===== config.mk =====
export PLATFORM = ihp-sg13g2
export DESIGN_NAME = acumulador_bcd_flat
export DESIGN_NICKNAME = d
export VERILOG_FILES = /design/src/rtl/acumulador_bcd_if.sv /design/src/rtl/acumulador_bcd.sv /design/src/flat_wrapper.sv
export SDC_FILE = /design/constraint.sdc
export NUM_CORES = 1
export LEC_CHECK = 0
export BUFFER_PORTS_ARGS = -buffer_cell sg13g2_buf_2
export CAP_MARGIN = 15
export CORE_MARGIN = 20
export CORE_UTILIZATION = 50
export DETAILED_ROUTE_END_ITERATION = 6
export GPL_ROUTABILITY_DRIVEN = 0
export PLACE_DENSITY = 0.71
export SYNTH_ARGS = -nofsm -noshare
export SYNTH_HDL_FRONTEND = slang
export SYNTH_SLANG_ARGS = --single-unit
export TNS_END_PERCENT = 1

===== constraint.sdc =====
create_clock -name clk -period 6.63 [get_ports clk]
set_input_delay 0.9945 -clock clk [delete_from_list [all_inputs] [get_ports clk]]
set_output_delay 0.9945 -clock clk [all_outputs]
set_load 0.01 [all_outputs]

===== src/rtl/acumulador_bcd_if.sv =====
// Keypad-to-accumulator bus: scanner key stream in, BCD entry and committed value out.
interface acumulador_bcd_if #(
    parameter int unsigned N_DIGITOS = 4,
    parameter int unsigned W_VALOR   = 14
) ();
    logic [3:0]             key_code;
    logic                   key_valid;
    logic [4*N_DIGITOS-1:0] digitos;
    logic [3:0]             num_digitos;
    logic                   ocupado;
    logic [W_VALOR-1:0]     valor;
    logic                   valor_valido;
    logic                   erro;

    // Scanner / consumer side
    modport master (
        output key_code,
        output key_valid,
        input  digitos,
        input  num_digitos,
        input  ocupado,
        input  valor,
        input  valor_valido,
        input  erro
    );

    // Accumulator side
    modport slave (
        input  key_code,
        input  key_valid,
        output digitos,
        output num_digitos,
        output ocupado,
        output valor,
        output valor_valido,
        output erro
    );
endinterface


===== src/rtl/acumulador_bcd.sv =====
// Decimal entry accumulator: shifts key digits into a BCD buffer, '*' clears,
// '#' runs a digit-serial BCD-to-binary conversion and publishes the value.
module acumulador_bcd #(
    parameter int unsigned N_DIGITOS = 4,
    parameter int unsigned W_VALOR   = 14
) (
    input  logic             clk,
    input  logic             rst,
    acumulador_bcd_if.slave  bus
);
    localparam int unsigned W_DIG = 4 * N_DIGITOS;
    localparam int unsigned W_IDX = (N_DIGITOS > 1) ? $clog2(N_DIGITOS) : 1;
    localparam logic [3:0]  TECLA_LIMPA    = 4'hE;
    localparam logic [3:0]  TECLA_CONFIRMA = 4'hF;
    localparam logic [3:0]  MAX_DIGITO     = 4'd9;

    typedef enum logic {ENTRADA, CONVERTE} estado_t;

    estado_t              state_q, state_d;
    logic                 key_valid_q;
    logic [W_DIG-1:0]     digitos_q, digitos_d;
    logic [3:0]           num_q, num_d;
    logic [W_IDX-1:0]     idx_q, idx_d;
    logic [W_VALOR-1:0]   acc_q, acc_d;
    logic [W_VALOR-1:0]   valor_q, valor_d;
    logic                 valor_valido_q, valor_valido_d;
    logic                 erro_q, erro_d;
    logic                 ocupado_q, ocupado_d;

    logic                 press_c;
    logic [3:0]           dig_sel_c;
    logic [W_VALOR-1:0]   acc_prox_c;

    // Rising edge of key_valid marks a new press
    assign press_c = bus.key_valid & ~key_valid_q;

    // Pick the BCD digit currently addressed by the conversion index
    always_comb begin
        dig_sel_c = 4'd0;
        for (int k = 0; k < int'(N_DIGITOS); k++) begin
            if (idx_q == W_IDX'(k)) begin
                dig_sel_c = digitos_q[4*k +: 4];
            end
        end
    end

    // acc*10 + digit, with *10 as shift-and-add truncated to the result width
    assign acc_prox_c = (acc_q << 3) + (acc_q << 1) + W_VALOR'(dig_sel_c);

    // Next-state and datapath decode
    always_comb begin
        state_d        = state_q;
        digitos_d      = digitos_q;
        num_d          = num_q;
        idx_d          = idx_q;
        acc_d          = acc_q;
        valor_d        = valor_q;
        valor_valido_d = 1'b0;
        erro_d         = 1'b0;

        case (state_q)
            ENTRADA: begin
                if (press_c) begin
                    if (bus.key_code <= MAX_DIGITO) begin
                        if (num_q < 4'(N_DIGITOS)) begin
                            digitos_d = (digitos_q << 4) | W_DIG'(bus.key_code);
                            num_d     = num_q + 4'd1;
                        end else begin
                            erro_d = 1'b1;
                        end
                    end else if (bus.key_code == TECLA_LIMPA) begin
                        digitos_d = '0;
                        num_d     = 4'd0;
                    end else if (bus.key_code == TECLA_CONFIRMA) begin
                        if (num_q == 4'd0) begin
                            erro_d = 1'b1;
                        end else begin
                            acc_d   = '0;
                            idx_d   = W_IDX'(num_q - 4'd1);
                            state_d = CONVERTE;
                        end
                    end else begin
                        erro_d = 1'b1;
                    end
                end
            end
            CONVERTE: begin
                acc_d = acc_prox_c;
                if (idx_q == '0) begin
                    valor_d        = acc_prox_c;
                    valor_valido_d = 1'b1;
                    digitos_d      = '0;
                    num_d          = 4'd0;
                    state_d        = ENTRADA;
                end else begin
                    idx_d = idx_q - W_IDX'(1);
                end
            end
            default: state_d = ENTRADA;
        endcase

        ocupado_d = (state_d == CONVERTE);
    end

    // State register
    always_ff @(posedge clk) begin
        if (rst) begin
            state_q <= ENTRADA;
        end else begin
            state_q <= state_d;
        end
    end

    // Datapath and output registers; key_valid_q resets high to ignore keys held through reset
    always_ff @(posedge clk) begin
        if (rst) begin
            key_valid_q    <= 1'b1;
            digitos_q      <= '0;
            num_q          <= 4'd0;
            idx_q          <= '0;
            acc_q          <= '0;
            valor_q        <= '0;
            valor_valido_q <= 1'b0;
            erro_q         <= 1'b0;
            ocupado_q      <= 1'b0;
        end else begin
            key_valid_q    <= bus.key_valid;
            digitos_q      <= digitos_d;
            num_q          <= num_d;
            idx_q          <= idx_d;
            acc_q          <= acc_d;
            valor_q        <= valor_d;
            valor_valido_q <= valor_valido_d;
            erro_q         <= erro_d;
            ocupado_q      <= ocupado_d;
        end
    end

    assign bus.digitos      = digitos_q;
    assign bus.num_digitos  = num_q;
    assign bus.ocupado      = ocupado_q;
    assign bus.valor        = valor_q;
    assign bus.valor_valido = valor_valido_q;
    assign bus.erro         = erro_q;
endmodule


===== src/flat_wrapper.sv =====
// flat-port wrapper written by rule: the top's interface ports become plain ports
module acumulador_bcd_flat 
#(
    parameter int unsigned N_DIGITOS = 4,
    parameter int unsigned W_VALOR   = 14
)
  (clk, rst, bus_key_code, bus_key_valid, bus_digitos, bus_num_digitos, bus_ocupado, bus_valor, bus_valor_valido, bus_erro);
  acumulador_bcd_if #(.N_DIGITOS(N_DIGITOS), .W_VALOR(W_VALOR)) bus_i ();
  input  logic clk;
  input  logic rst;
  input wire logic [$bits(bus_i.key_code)-1:0] bus_key_code;
  input wire logic [$bits(bus_i.key_valid)-1:0] bus_key_valid;
  output wire logic [$bits(bus_i.digitos)-1:0] bus_digitos;
  output wire logic [$bits(bus_i.num_digitos)-1:0] bus_num_digitos;
  output wire logic [$bits(bus_i.ocupado)-1:0] bus_ocupado;
  output wire logic [$bits(bus_i.valor)-1:0] bus_valor;
  output wire logic [$bits(bus_i.valor_valido)-1:0] bus_valor_valido;
  output wire logic [$bits(bus_i.erro)-1:0] bus_erro;
  assign bus_i.key_code = bus_key_code;
  assign bus_i.key_valid = bus_key_valid;
  assign bus_digitos = bus_i.digitos;
  assign bus_num_digitos = bus_i.num_digitos;
  assign bus_ocupado = bus_i.ocupado;
  assign bus_valor = bus_i.valor;
  assign bus_valor_valido = bus_i.valor_valido;
  assign bus_erro = bus_i.erro;
  acumulador_bcd #(.N_DIGITOS(N_DIGITOS), .W_VALOR(W_VALOR)) u_core (.clk(clk), .rst(rst), .bus(bus_i));
endmodule

==> key figures, run 1 <==
Synthesis
  • Synth Instances: 503
  • Mapped cell area: 7110 um^2
  • Register area share after synthesis: 0.365
  • Dominant cell type by area after synthesis: dfrbpq_1
  • Top post-synthesis cells by area: dfrbpq_1, a21oi_1, nand2_1, nor2_1, xnor2_1
  • Yosys warning total: 1
  • Yosys reg bits: 53
  • Commonest cells post-synth: nand2_1, a21oi_1, nor2_1
  • Synth Area per Inst: 14.1 um^2
  • Count leader, synth: nand2_1
  • Synth unique cells: 38
  • Most used DFF post-synth: dfrbpq_1
  • Top cell type's share of synthesized area: 0.365

Setup path
  • Setup crit end kind: register
  • Critical path data arrival time: 2.86 ns
  • Setup crit start kind: register
  • Data required, critical path: 6.75 ns
  • Critical Path Fanout Max: 8
  • Crit Path Class: reg -> reg

Routing
  • Via density: 6.11
  • Detail Route Antenna Nets: 0
  • Final wirelength: 13.9 mm
  • DR iter-0 viols: 214
  • Average wire per standard cell: 22.9 um
  • TritonRoute pass-1 iters: 5
  • Via Count: 3729
  • DRC: 0

STA
  • Final Max Tran Viols: 0
  • F_max: 0.364 GHz
  • Setup TNS: 0 ns
  • Unrepaired setup endpoints after global routing: no
  • Final setup viols: 0
  • Slew margin rel.: 0.877
  • Max-fanout violation count: 0
  • Minimum clock period: 2.74 ns
  • Final WS setup: 3.89 ns
  • Tcrit/Tclk final: 0.414
  • Layout Skew: 0.00722 ns
  • Final Hold Vio Count: 0
  • Slew @ Worst Pin: 0.308 ns

Die
  • Initial Util: 0.527
  • IO Pins: 44
  • Die Span X: 159 um
  • Die height: 159 um
  • Core ar.: 13500 um^2
  • Tap cells: 0
  • Die area: 25400 um^2
  • Row cnt: 30

Power and ir drop
  • Leak: 379 nW
  • VDD IR max: 0.625 mV
  • Power Dens Cells: 73.5 nW/um^2

Job
  • Total of max-cap violations: 0

GRT
  • First-pass GRT wire length: 22.7 mm
  • Initial antenna violation count: 0
  • Vias in the first global route: 3701
  • Largest net degree at the start of global routing: 9
  • Remaining Overflow, GRT: 0
  • Gr usage total: 0.0742

Clock tree
  • Sink Count: 53
  • Post-CTS Resized: 0
  • Clock buffer depth: 2
  • Root Buffer: buf_4
  • Post-CTS Hold Fix Bufs: 0
  • CTS Buf Count: 9
  • CTS tree: done
  • Htree depth: 3
  • Post-CTS Setup Repair Bufs: 0
  • CTS clk-pin slew, worst paths: 0.05 ns
  • Clock Latency Late Sink: 0.24 ns

Place
  • DP Worst Slack: 3.95 ns
  • # port buffers: 43
  • HPWL Detailed: 11.1 mm
  • Cell total after placement: 598

Worst hold path
  • Hold Path Class: reg -> reg

Status
  • Status: finished clean

Layout
  • Fillers: 792
  • Net count reported at finish: 616
  • Area taken by multi-input logic gates: 3870 um^2
  • Share of cells above drive strength 1: 0.102
  • Layout area overhead: 9.65%
  • Diode count: 0
  • Post-Layout Cell Count: 610
  • Register area: 2600 um^2
-- power breakdown --
part	internal (mW)	switching, mW
combinational	0.00522	0.0134
clock	0.0515	0.0707
sequential	0.431	0.000500
total	0.488	0.0846
-- registers in the layout (all words and copies together) (netlist names) --
| register | flops |
|---|---|
| u_core.idx_q | 2 |
| u_core.bus.valor_valido | 1 |
| u_core.acc_q | 13 |
| u_core.key_valid_q | 1 |
| u_core.bus.valor | 14 |
| u_core.bus.num_digitos | 4 |
| u_core.bus.erro | 1 |
| u_core.bus.ocupado | 1 |
| u_core.bus.digitos | 16 |
-- placed cells by master (no fill, tap or decap), types with 7 or more instances in the layout --
| cell type | synthesis | routed |
|---|---|---|
| a21oi_1 | 64 | 64 |
| xnor2_1 | 26 | 26 |
| buf_1 | 26 | 43 |
| buf_2 | 3 | 43 |
| nor4_1 | 7 | 7 |
| a21o_1 | 10 | 10 |
| nand4_1 | 7 | 7 |
| buf_4 | 3 | 9 |
| inv_1 | 13 | 16 |
| dfrbpq_1 | 53 | 53 |
| nor2_1 | 55 | 55 |
| and2_1 | 8 | 8 |
| nand2_1 | 68 | 68 |
| o21ai_1 | 23 | 23 |
| a221oi_1 | 8 | 8 |
| nor3_1 | 17 | 17 |
| tiehi | 1 | 53 |
| nand2b_1 | 8 | 8 |
| nand3_1 | 26 | 26 |
| a22oi_1 | 16 | 16 |
-- worst max-delay path: stages (launching register included) --
cell	delay (ns)
dfrbpq_1	0.26
buf_1	0.22
mux4_1	0.37
or2_2	0.18
a22oi_1	0.22
o21ai_1	0.12
or4_1	0.22
a221oi_1	0.25
nand3_1	0.18
a21o_1	0.14
a221oi_1	0.21
or3_1	0.17
o21ai_1	0.06
nand3_1	0.04
-- per-stage QoR --
stage | area (um^2) | hold WS, ns | utilization | power (mW)
6_report | 7790 | 0.307 | 0.577 | 0.573
5_1_grt | 7790 | 0.324 | 0.577 | 0.587
4_1_cts | 7790 | 0.306 | 0.577 | 0.575
3_5_place_dp | 7650 | 0.291 | 0.567 | 0.456
3_3_place_gp | 7650 | 0.285 | 0.567 | 0.456
2_1_floorplan | 7490 | 0.303 | - | 0.451
-- per-layer routing --
| layer | up-vias | GRT usage | routed length (um) |
|---|---|---|---|
| Metal5 | - | 0 | 0 |
| Metal3 | 102 | 0.121 | 6480 |
| Metal4 | 0 | 0.000178 | 459 |
| Metal1 | 1946 | - | - |
| Metal2 | 1681 | 0.183 | 7000 |
-- cell type report --
type                       instances  share of cell area
multi-input combinational        390               0.497
sequential                        53               0.333
timing repair buffer              86              0.0901
tie                               53              0.0493
clock buffer                       9              0.0168
inverter                          16              0.0119
clock inverter                     3             0.00209
-- worst paths after layout --
kind                            start                   end  slack [ns]  depth (start not counted)
setup / recovery      u_core.idx_q[1]  u_core.bus.valor[12]        3.89                         13
hold / removal    u_core.bus.valor[4]   u_core.bus.valor[4]        0.31                          2
setup reg to reg      u_core.idx_q[1]  u_core.bus.valor[12]        3.89                         13
hold reg to reg   u_core.bus.valor[4]   u_core.bus.valor[4]        0.31                          2
-- logic make-up (layout without fill, tap and decap cells) --
group	count (synthesis)	count (layout)	synth area share
xor gates and xnor gates	32	32	0.0653
DFF	53	53	0.365
buffers and inverters	59	114	0.0891
muxes	6	6	0.0265
AOI/OAI and AO/OA	121	121	0.170
other	1	53	0.00102
and+or+nand+nor	231	231	0.283
No activity file was read; power rests on OpenSTA's default activity.
==> inputs of run 2 (changes only) <==
- clock period: 6.63 -> 2.6 ns (I/O delays scaled with it)
==> run 2 against run 1 <==
  * Register-to-register slack worse by 3.7 ns
  * Sequential share of layout area is 0.28 points lower
  * Clock skew about the same
  * Worst hold slack worse by 0.0017 ns
  * Fmax increased by 11%
  * Power rose to 2.6 times the previous value
  * Global-route usage rose by 0.081 points
  * Die area stayed put
  * Final cell count grew 1.3%
  * Sequential power rose to 2.5 times the previous value
  * Design area increased by 0.93%
  * Core utilization up 0.54 points
  * Critical path type unchanged
  * Highest routed layer is now Metal5
==> key figures, run 2 (synthesis results as in run 1) <==
Status
  • Status: finished clean

STA
  • Final Hold Vio Count: 0 (unchanged)
  • Worst Hold Slack: 0.305 ns (-0.00167 ns)
  • Layout Skew: 0.00679 ns (-0.000434 ns)
  • F_max: 0.406 GHz (+11%)
  • Max-fanout violation count: 0 (unchanged)
  • Slew @ Worst Pin: 0.334 ns (+0.0260 ns)
  • Slew margin rel.: 0.867 (-0.0104)
  • Unrepaired setup endpoints after global routing: yes
  • Tcrit/Tclk final: 0.947 (+0.533)
  • Final Max Tran Viols: 0 (unchanged)
  • Minimum clock period: 2.46 ns (-0.282 ns)
  • Final setup viols: 0 (unchanged)

Clock tree
  • Htree depth: 3 (unchanged)
  • CTS Buf Count: 9 (unchanged)
  • Post-CTS Hold Fix Bufs: 0 (unchanged)
  • Clock Latency Late Sink: 0.23 ns (about the same)
  • Clock buffer depth: 2 (unchanged)
  • CTS clk-pin slew, worst paths: 0.05 ns (about the same)
  • CTS tree: done
  • Sink Count: 53 (unchanged)
  • Root Buffer: buf_4

Layout
  • Diode count: 0 (unchanged)
  • Final instance area: 7870 um^2 (+0.93%)
  • Commonest non-fill, non-tap cell in the layout: nand2_1
  • Layout area overhead: 10.7%
  • Largest register FFs: 16 (unchanged)
  • Area taken by multi-input logic gates: 3880 um^2 (+0.28%)
  • Register area: 2600 um^2 (about the same)
  • Net count reported at finish: 624 (+1.3%)
  • Fillers: 789 (-0.38%)
  • Share of cells above drive strength 1: 0.105 (+0.00354)
  • Most frequent cells in the layout: nand2_1, a21oi_1, nor2_1

Setup path
  • Critical Path Fanout Max: 6 (-2)
  • Critical path data arrival time: 2.58 ns (-0.28 ns)
  • Setup crit end kind: register
  • Crit Path Class: reg -> reg
  • R2R Setup Slk: 0.14 ns (-3.75 ns)
  • Data required, critical path: 2.71 ns (-4.04 ns)
  • Setup crit start kind: register

GRT
  • Vias in the first global route: 3724 (+0.62%)
  • Remaining Overflow, GRT: 0 (unchanged)
  • First-pass GRT wire length: 22.7 mm (about the same)
  • Largest net degree at the start of global routing: 9 (unchanged)
  • Initial antenna violation count: 0 (unchanged)
  • Gr usage total: 0.0750 (+0.000813)

Die
  • Core ar.: 13500 um^2 (unchanged)
  • Die area: 25400 um^2 (unchanged)
  • Tap cells: 0 (unchanged)
  • Row cnt: 30 (unchanged)
  • IO Pins: 44 (unchanged)
  • Initial Util: 0.527 (unchanged)
  • Die height: 159 um (unchanged)
  • Die Span X: 159 um (unchanged)

Routing
  • Final wirelength: 13.9 mm (about the same)
  • Via Count: 3821 (+2.5%)
  • Detail Route Antenna Nets: 0 (unchanged)
  • TritonRoute pass-1 iters: 5 (unchanged)
  • DRC: 0 (unchanged)
  • DR iter-0 viols: 309 (+44%)
  • Via density: 6.18 (+1.1%)
  • Average wire per standard cell: 22.5 um (-1.4%)

Worst hold path
  • Hold Path Class: reg -> reg

Power and ir drop
  • Power Dens Cells: 186 nW/um^2 (+150%)
  • VDD IR max: 3.58 mV (+470%)
  • Leak: 374 nW (-1.3%)

Place
  • Placed instance area: 7690 um^2 (+0.59%)
  • HPWL Detailed: 11.1 mm (-0.33%)
  • # port buffers: 43 (unchanged)

Job
  • Total of max-cap violations: 0 (unchanged)
==> run 2: cell count changes in the layout (fill, tap and decap cells not counted) <==
cell      change
nor4_1        -1
buf_1         +7
dfrbpq_1      -1
nor4_2        +1
buf_2         +1
dfrbpq_2      +1
==> run 2: final cells by class <==
cell class,instances,area share
Clock inverter,3,0.00208
Timing Repair Buffer,94,0.0969
Sequential cell,53,0.330
Multi-Input combinational cell,390,0.494
Clock buffer,9,0.0166
Tie cell,53,0.0489
Inverter,16,0.0118
==> run 2: stage by stage <==
step | total power, mW | setup WS [ns] | instances | util | TNS (ns)
floorplan | 1.15 | 0.445 | 555 | - | 0
global route | 1.51 | -0.00203 | 618 | 0.583 | -0.00203
detailed placement | 1.16 | 0.104 | 604 | 0.570 | 0
CTS | 1.48 | 0.0690 | 616 | 0.581 | 0
global placement | 1.16 | 0.192 | 604 | 0.570 | 0
finish | 1.46 | 0.139 | 618 | 0.583 | 0
==> run 2: worst paths after layout <==
path | start | end | cells past startpoint
hold / removal | u_core.bus.valor[8] | u_core.bus.valor[8] | 2
setup reg to reg | u_core.idx_q[0] | u_core.bus.valor[13] | 12
setup / recovery | u_core.idx_q[0] | u_core.bus.valor[13] | 12
hold reg to reg | u_core.bus.valor[8] | u_core.bus.valor[8] | 2
==> run 2: repair_timing <==
action                     in CTS  in global routing
setup buffers                   0                  2
gates resized for setup         0                  2
hold endpoints to repair        0                  0
setup endpoints to repair       0                  5
==> run 2: critical path, stage by stage, from the launching register on <==
cell and delay [ns]:
dfrbpq_1 0.26, mux4_1 0.33, xnor2_1 0.16, or3_2 0.14, a22oi_1 0.14, a221oi_1 0.23
nand2_2 0.12, or4_1 0.22, a221oi_1 0.28, a22oi_1 0.14, a22oi_1 0.15, xnor2_1 0.12
a21oi_1 0.07
==> run 2: per-layer routing <==
layer   global-route usage  wire [um]
Metal2               0.185       6960
Metal3               0.122       6370
Metal4                   0        547
Metal5                   0         49
==> run 2: report_power, final <==
part	internal (mW)	switching [mW]
Sequential	1.10	0.00127
Clock	0.131	0.182
Combinational	0.0134	0.0343
==> inputs of run 3 (changes only) <==
- CELL_PAD_IN_SITES_DETAIL_PLACEMENT: not set -> 2
- CELL_PAD_IN_SITES_GLOBAL_PLACEMENT: not set -> 2
- CORE_MARGIN: 20 -> 24
- CORE_UTILIZATION: 50 -> 39
- PLACE_DENSITY: 0.71 -> 0.84
==> run 3 against run 2 <==
  * Non-clock buffer count up 15
  * Largest power group unchanged
  * Combinational power up 10%
  * Sequential share of layout area down 0.44 points
  * Worst hold slack better by 0.0024 ns
  * Flip-flop and latch count unchanged
  * Core utilization down 14 points
  * Final cell count up 2.4%
  * Critical path depth up 2
  * Sequential power about the same
  * Clock skew up 0.0061 ns
  * Design area up 1.4%
  * Fmax down 4.1%
==> key figures, run 3 (synthesis results as in run 1) <==
Status
  • Status: finished clean

Routing
  • Via Count: 3985 (+4.3%)
  • DRC: 0 (unchanged)
  • Wl on Metal2: 10.3 mm (+49%)
  • Wire length on Metal4: 276 um (-50%)
  • TritonRoute pass-1 iters: 4 (-1)
  • Detail Route Antenna Nets: 0 (unchanged)
  • Average wire per standard cell: 29.1 um (+29%)
  • WL Metal3: 7.79 mm (+22%)
  • Via density: 6.30 (+1.8%)
  • DR iter-0 viols: 225 (-27%)
  • Final wirelength: 18.4 mm (+32%)

Layout
  • Register area: 2600 um^2 (unchanged)
  • Fillers: 1250 (+58%)
  • Layout area overhead: 12.2%
  • Net count reported at finish: 639 (+2.4%)
  • Area taken by multi-input logic gates: 3870 um^2 (-0.28%)
  • Diode count: 0 (unchanged)
  • Share of cells above drive strength 1: 0.109 (+0.00383)
  • Commonest non-fill, non-tap cell in the layout: nand2_1
  • Core Util, Final: 0.447 (-0.136)
  • Most frequent cells in the layout: nand2_1, a21oi_1, buf_1
  • Largest register FFs: 16 (unchanged)

Setup path
  • Critical path data arrival time: 2.67 ns (+0.09 ns)
  • Setup crit end kind: register
  • Reg-to-Reg Start: u_core.idx_q[1]
  • R2R cell count: 14 (+2)
  • WP buf/inv: 2 (+2)
  • Crit path max-delay family: simple AND/OR/NAND/NOR gates
  • Data required, critical path: 2.71 ns (about the same)
  • Largest stage delay on the critical path: 0.28 ns (-0.05 ns)
  • Slowest-stage cell, CP: a221oi_1
  • R2R Setup Slk: 0.03 ns (-0.10 ns)
  • Critical Path Fanout Max: 6 (unchanged)
  • Critical path cell sequence: buf_1 > mux2_1 > or3_2 > a22oi_1 > buf_2 > o21ai_1 > or4_1 > a221oi_1 > nand3_1 > a21o_1 > a221oi_1 > nor3_1 > nand3b_1 > nand3_1
  • Crit Path Class: reg -> reg
  • RR Endpoint: u_core.bus.valor[12]
  • Setup crit start kind: register

STA
  • Final Hold Vio Count: 0 (unchanged)
  • Tcrit/Tclk final: 0.987 (+0.0400)
  • Setup TNS: 0 ns (unchanged)
  • Unrepaired setup endpoints after global routing: yes
  • Slew margin rel.: 0.812 (-0.0543)
  • Final setup viols: 0 (unchanged)
  • Slew @ Worst Pin: 0.470 ns (+0.136 ns)
  • Final Max Tran Viols: 0 (unchanged)
  • Max-fanout violation count: 0 (unchanged)
  • Layout Skew: 0.0129 ns (+0.00612 ns)
  • F_max: 0.390 GHz (-4.1%)
  • Final WS setup: 0.0344 ns (-0.104 ns)
  • Minimum clock period: 2.57 ns (+0.104 ns)

Die
  • IO Pins: 44 (unchanged)
  • Core ar.: 17800 um^2 (+32%)
  • Row cnt: 35 (+17%)
  • Initial Util: 0.398 (-0.128)
  • Die height: 183 um (+15%)
  • Tap cells: 0 (unchanged)
  • Die Span X: 183 um (+15%)
  • Die area: 33500 um^2 (+32%)

GRT
  • Remaining Overflow, GRT: 0 (unchanged)
  • Gr usage total: 0.0724 (-0.00262)
  • Global-route layer with the greatest usage: Metal2
  • First-pass GRT wire length: 28.5 mm (+26%)
  • Largest net degree at the start of global routing: 9 (unchanged)
  • Vias in the first global route: 4171 (+12%)
  • Metal4 Track Usage GR: 0 (unchanged)
  • Initial antenna violation count: 0 (unchanged)
  • Metal3 Use GR: 0.108 (-0.0140)
  • Metal2 Use GR: 0.191 (+0.00588)

Job
  • Total of max-cap violations: 0 (unchanged)

Clock tree
  • Clock buffer depth: 2 (unchanged)
  • Sink Count: 53 (unchanged)
  • Clock Latency Late Sink: 0.24 ns (about the same)
  • Root Buffer: buf_4
  • Htree depth: 3 (unchanged)
  • CTS Buf Count: 9 (unchanged)
  • CTS clk-pin slew, worst paths: 0.06 ns (about the same)
  • CTS tree: done
  • Post-CTS Hold Fix Bufs: 0 (unchanged)

Worst hold path
  • Worst hold stages: 2 (unchanged)
  • Min-Delay Endpoint: u_core.bus.valor[10]
  • Min-delay src: u_core.bus.valor[10]
  • Hold Path Class: reg -> reg

Power and ir drop
  • Leak: 623 nW (+67%)
  • Power Dens Cells: 185 nW/um^2 (-0.39%)
  • VDD IR max: 2.08 mV (-42%)

Place
  • HPWL Detailed: 14.3 mm (+29%)
  • # port buffers: 43 (unchanged)
  • DP Worst Slack: 0.00918 ns (-0.0945 ns)
==> run 3: cell count changes in the layout (fill, tap and decap cells not counted), sizes merged <==
| cell | previous run | this run |
|---|---|---|
| buf | 103 | 118 |
==> run 3: per-layer routing <==
metal,part of all wire,vias to the layer above
Metal3,0.42,62
Metal2,0.56,1928
Metal4,0.015,0
Metal5,0,-
Metal1,-,1995
==> run 3: per-stage QoR <==
stage                     hold WS, ns  instance area (um^2)  power [mW]  std cells
after floorplan                 0.303                  7490        1.15        555
after global placement          0.288                  7680        1.16        603
after detailed placement        0.297                  7680        1.17        603
after CTS                       0.297                  7850        1.49        617
after global routing            0.295                  7970        1.52        633
final                           0.308                  7970        1.48        633
==> run 3: what timing repair did <==
action / CTS / global route
setup buffers: 2 / 16
gates cloned: 0 / 0
resized for setup: 1 / 2
pin swaps: 1 / 7
endpoints found under the setup margin: 3 / 7
==> run 3: worst max-delay path by stage <==
| stage | cells past startpoint | from | endpoint |
|---|---|---|---|
| 2_1_floorplan | 15 | u_core.idx_q[1] | u_core.acc_q[12] |
| 6_report | 14 | u_core.idx_q[1] | u_core.bus.valor[12] |
| 5_1_grt | 14 | u_core.idx_q[1] | u_core.acc_q[12] |
| 4_1_cts | 12 | u_core.idx_q[0] | u_core.bus.valor[12] |
| 3_5_place_dp | 12 | u_core.idx_q[1] | u_core.bus.valor[13] |
| 3_3_place_gp | 12 | u_core.idx_q[0] | u_core.bus.valor[13] |
==> run 3: worst reg2reg max path: cells and delay by family (launching register included) <==
| kind | cells | stage delay [ns] |
|---|---|---|
| DFF | 1 | 0.25 |
| and+or+nand+nor | 6 | 0.90 |
| muxes | 1 | 0.21 |
| buffers and inverters | 2 | 0.27 |
| AOI/OAI and AO/OA | 5 | 0.80 |
==> run 3: power by group <==
| group | internal (mW) | switching, mW |
|---|---|---|
| sequential | 1.10 | 0.00143 |
| combinational | 0.0143 | 0.0382 |
| clock | 0.132 | 0.191 |
| total | 1.24 | 0.231 |
==> run 3: cell type report <==
cell class,count,area share
clock buffer,9,0.0164
clock inverter,3,0.00205
inverter,16,0.0116
multi-input combinational,390,0.486
sequential,53,0.326
tie,53,0.0482
timing repair buffer,109,0.110
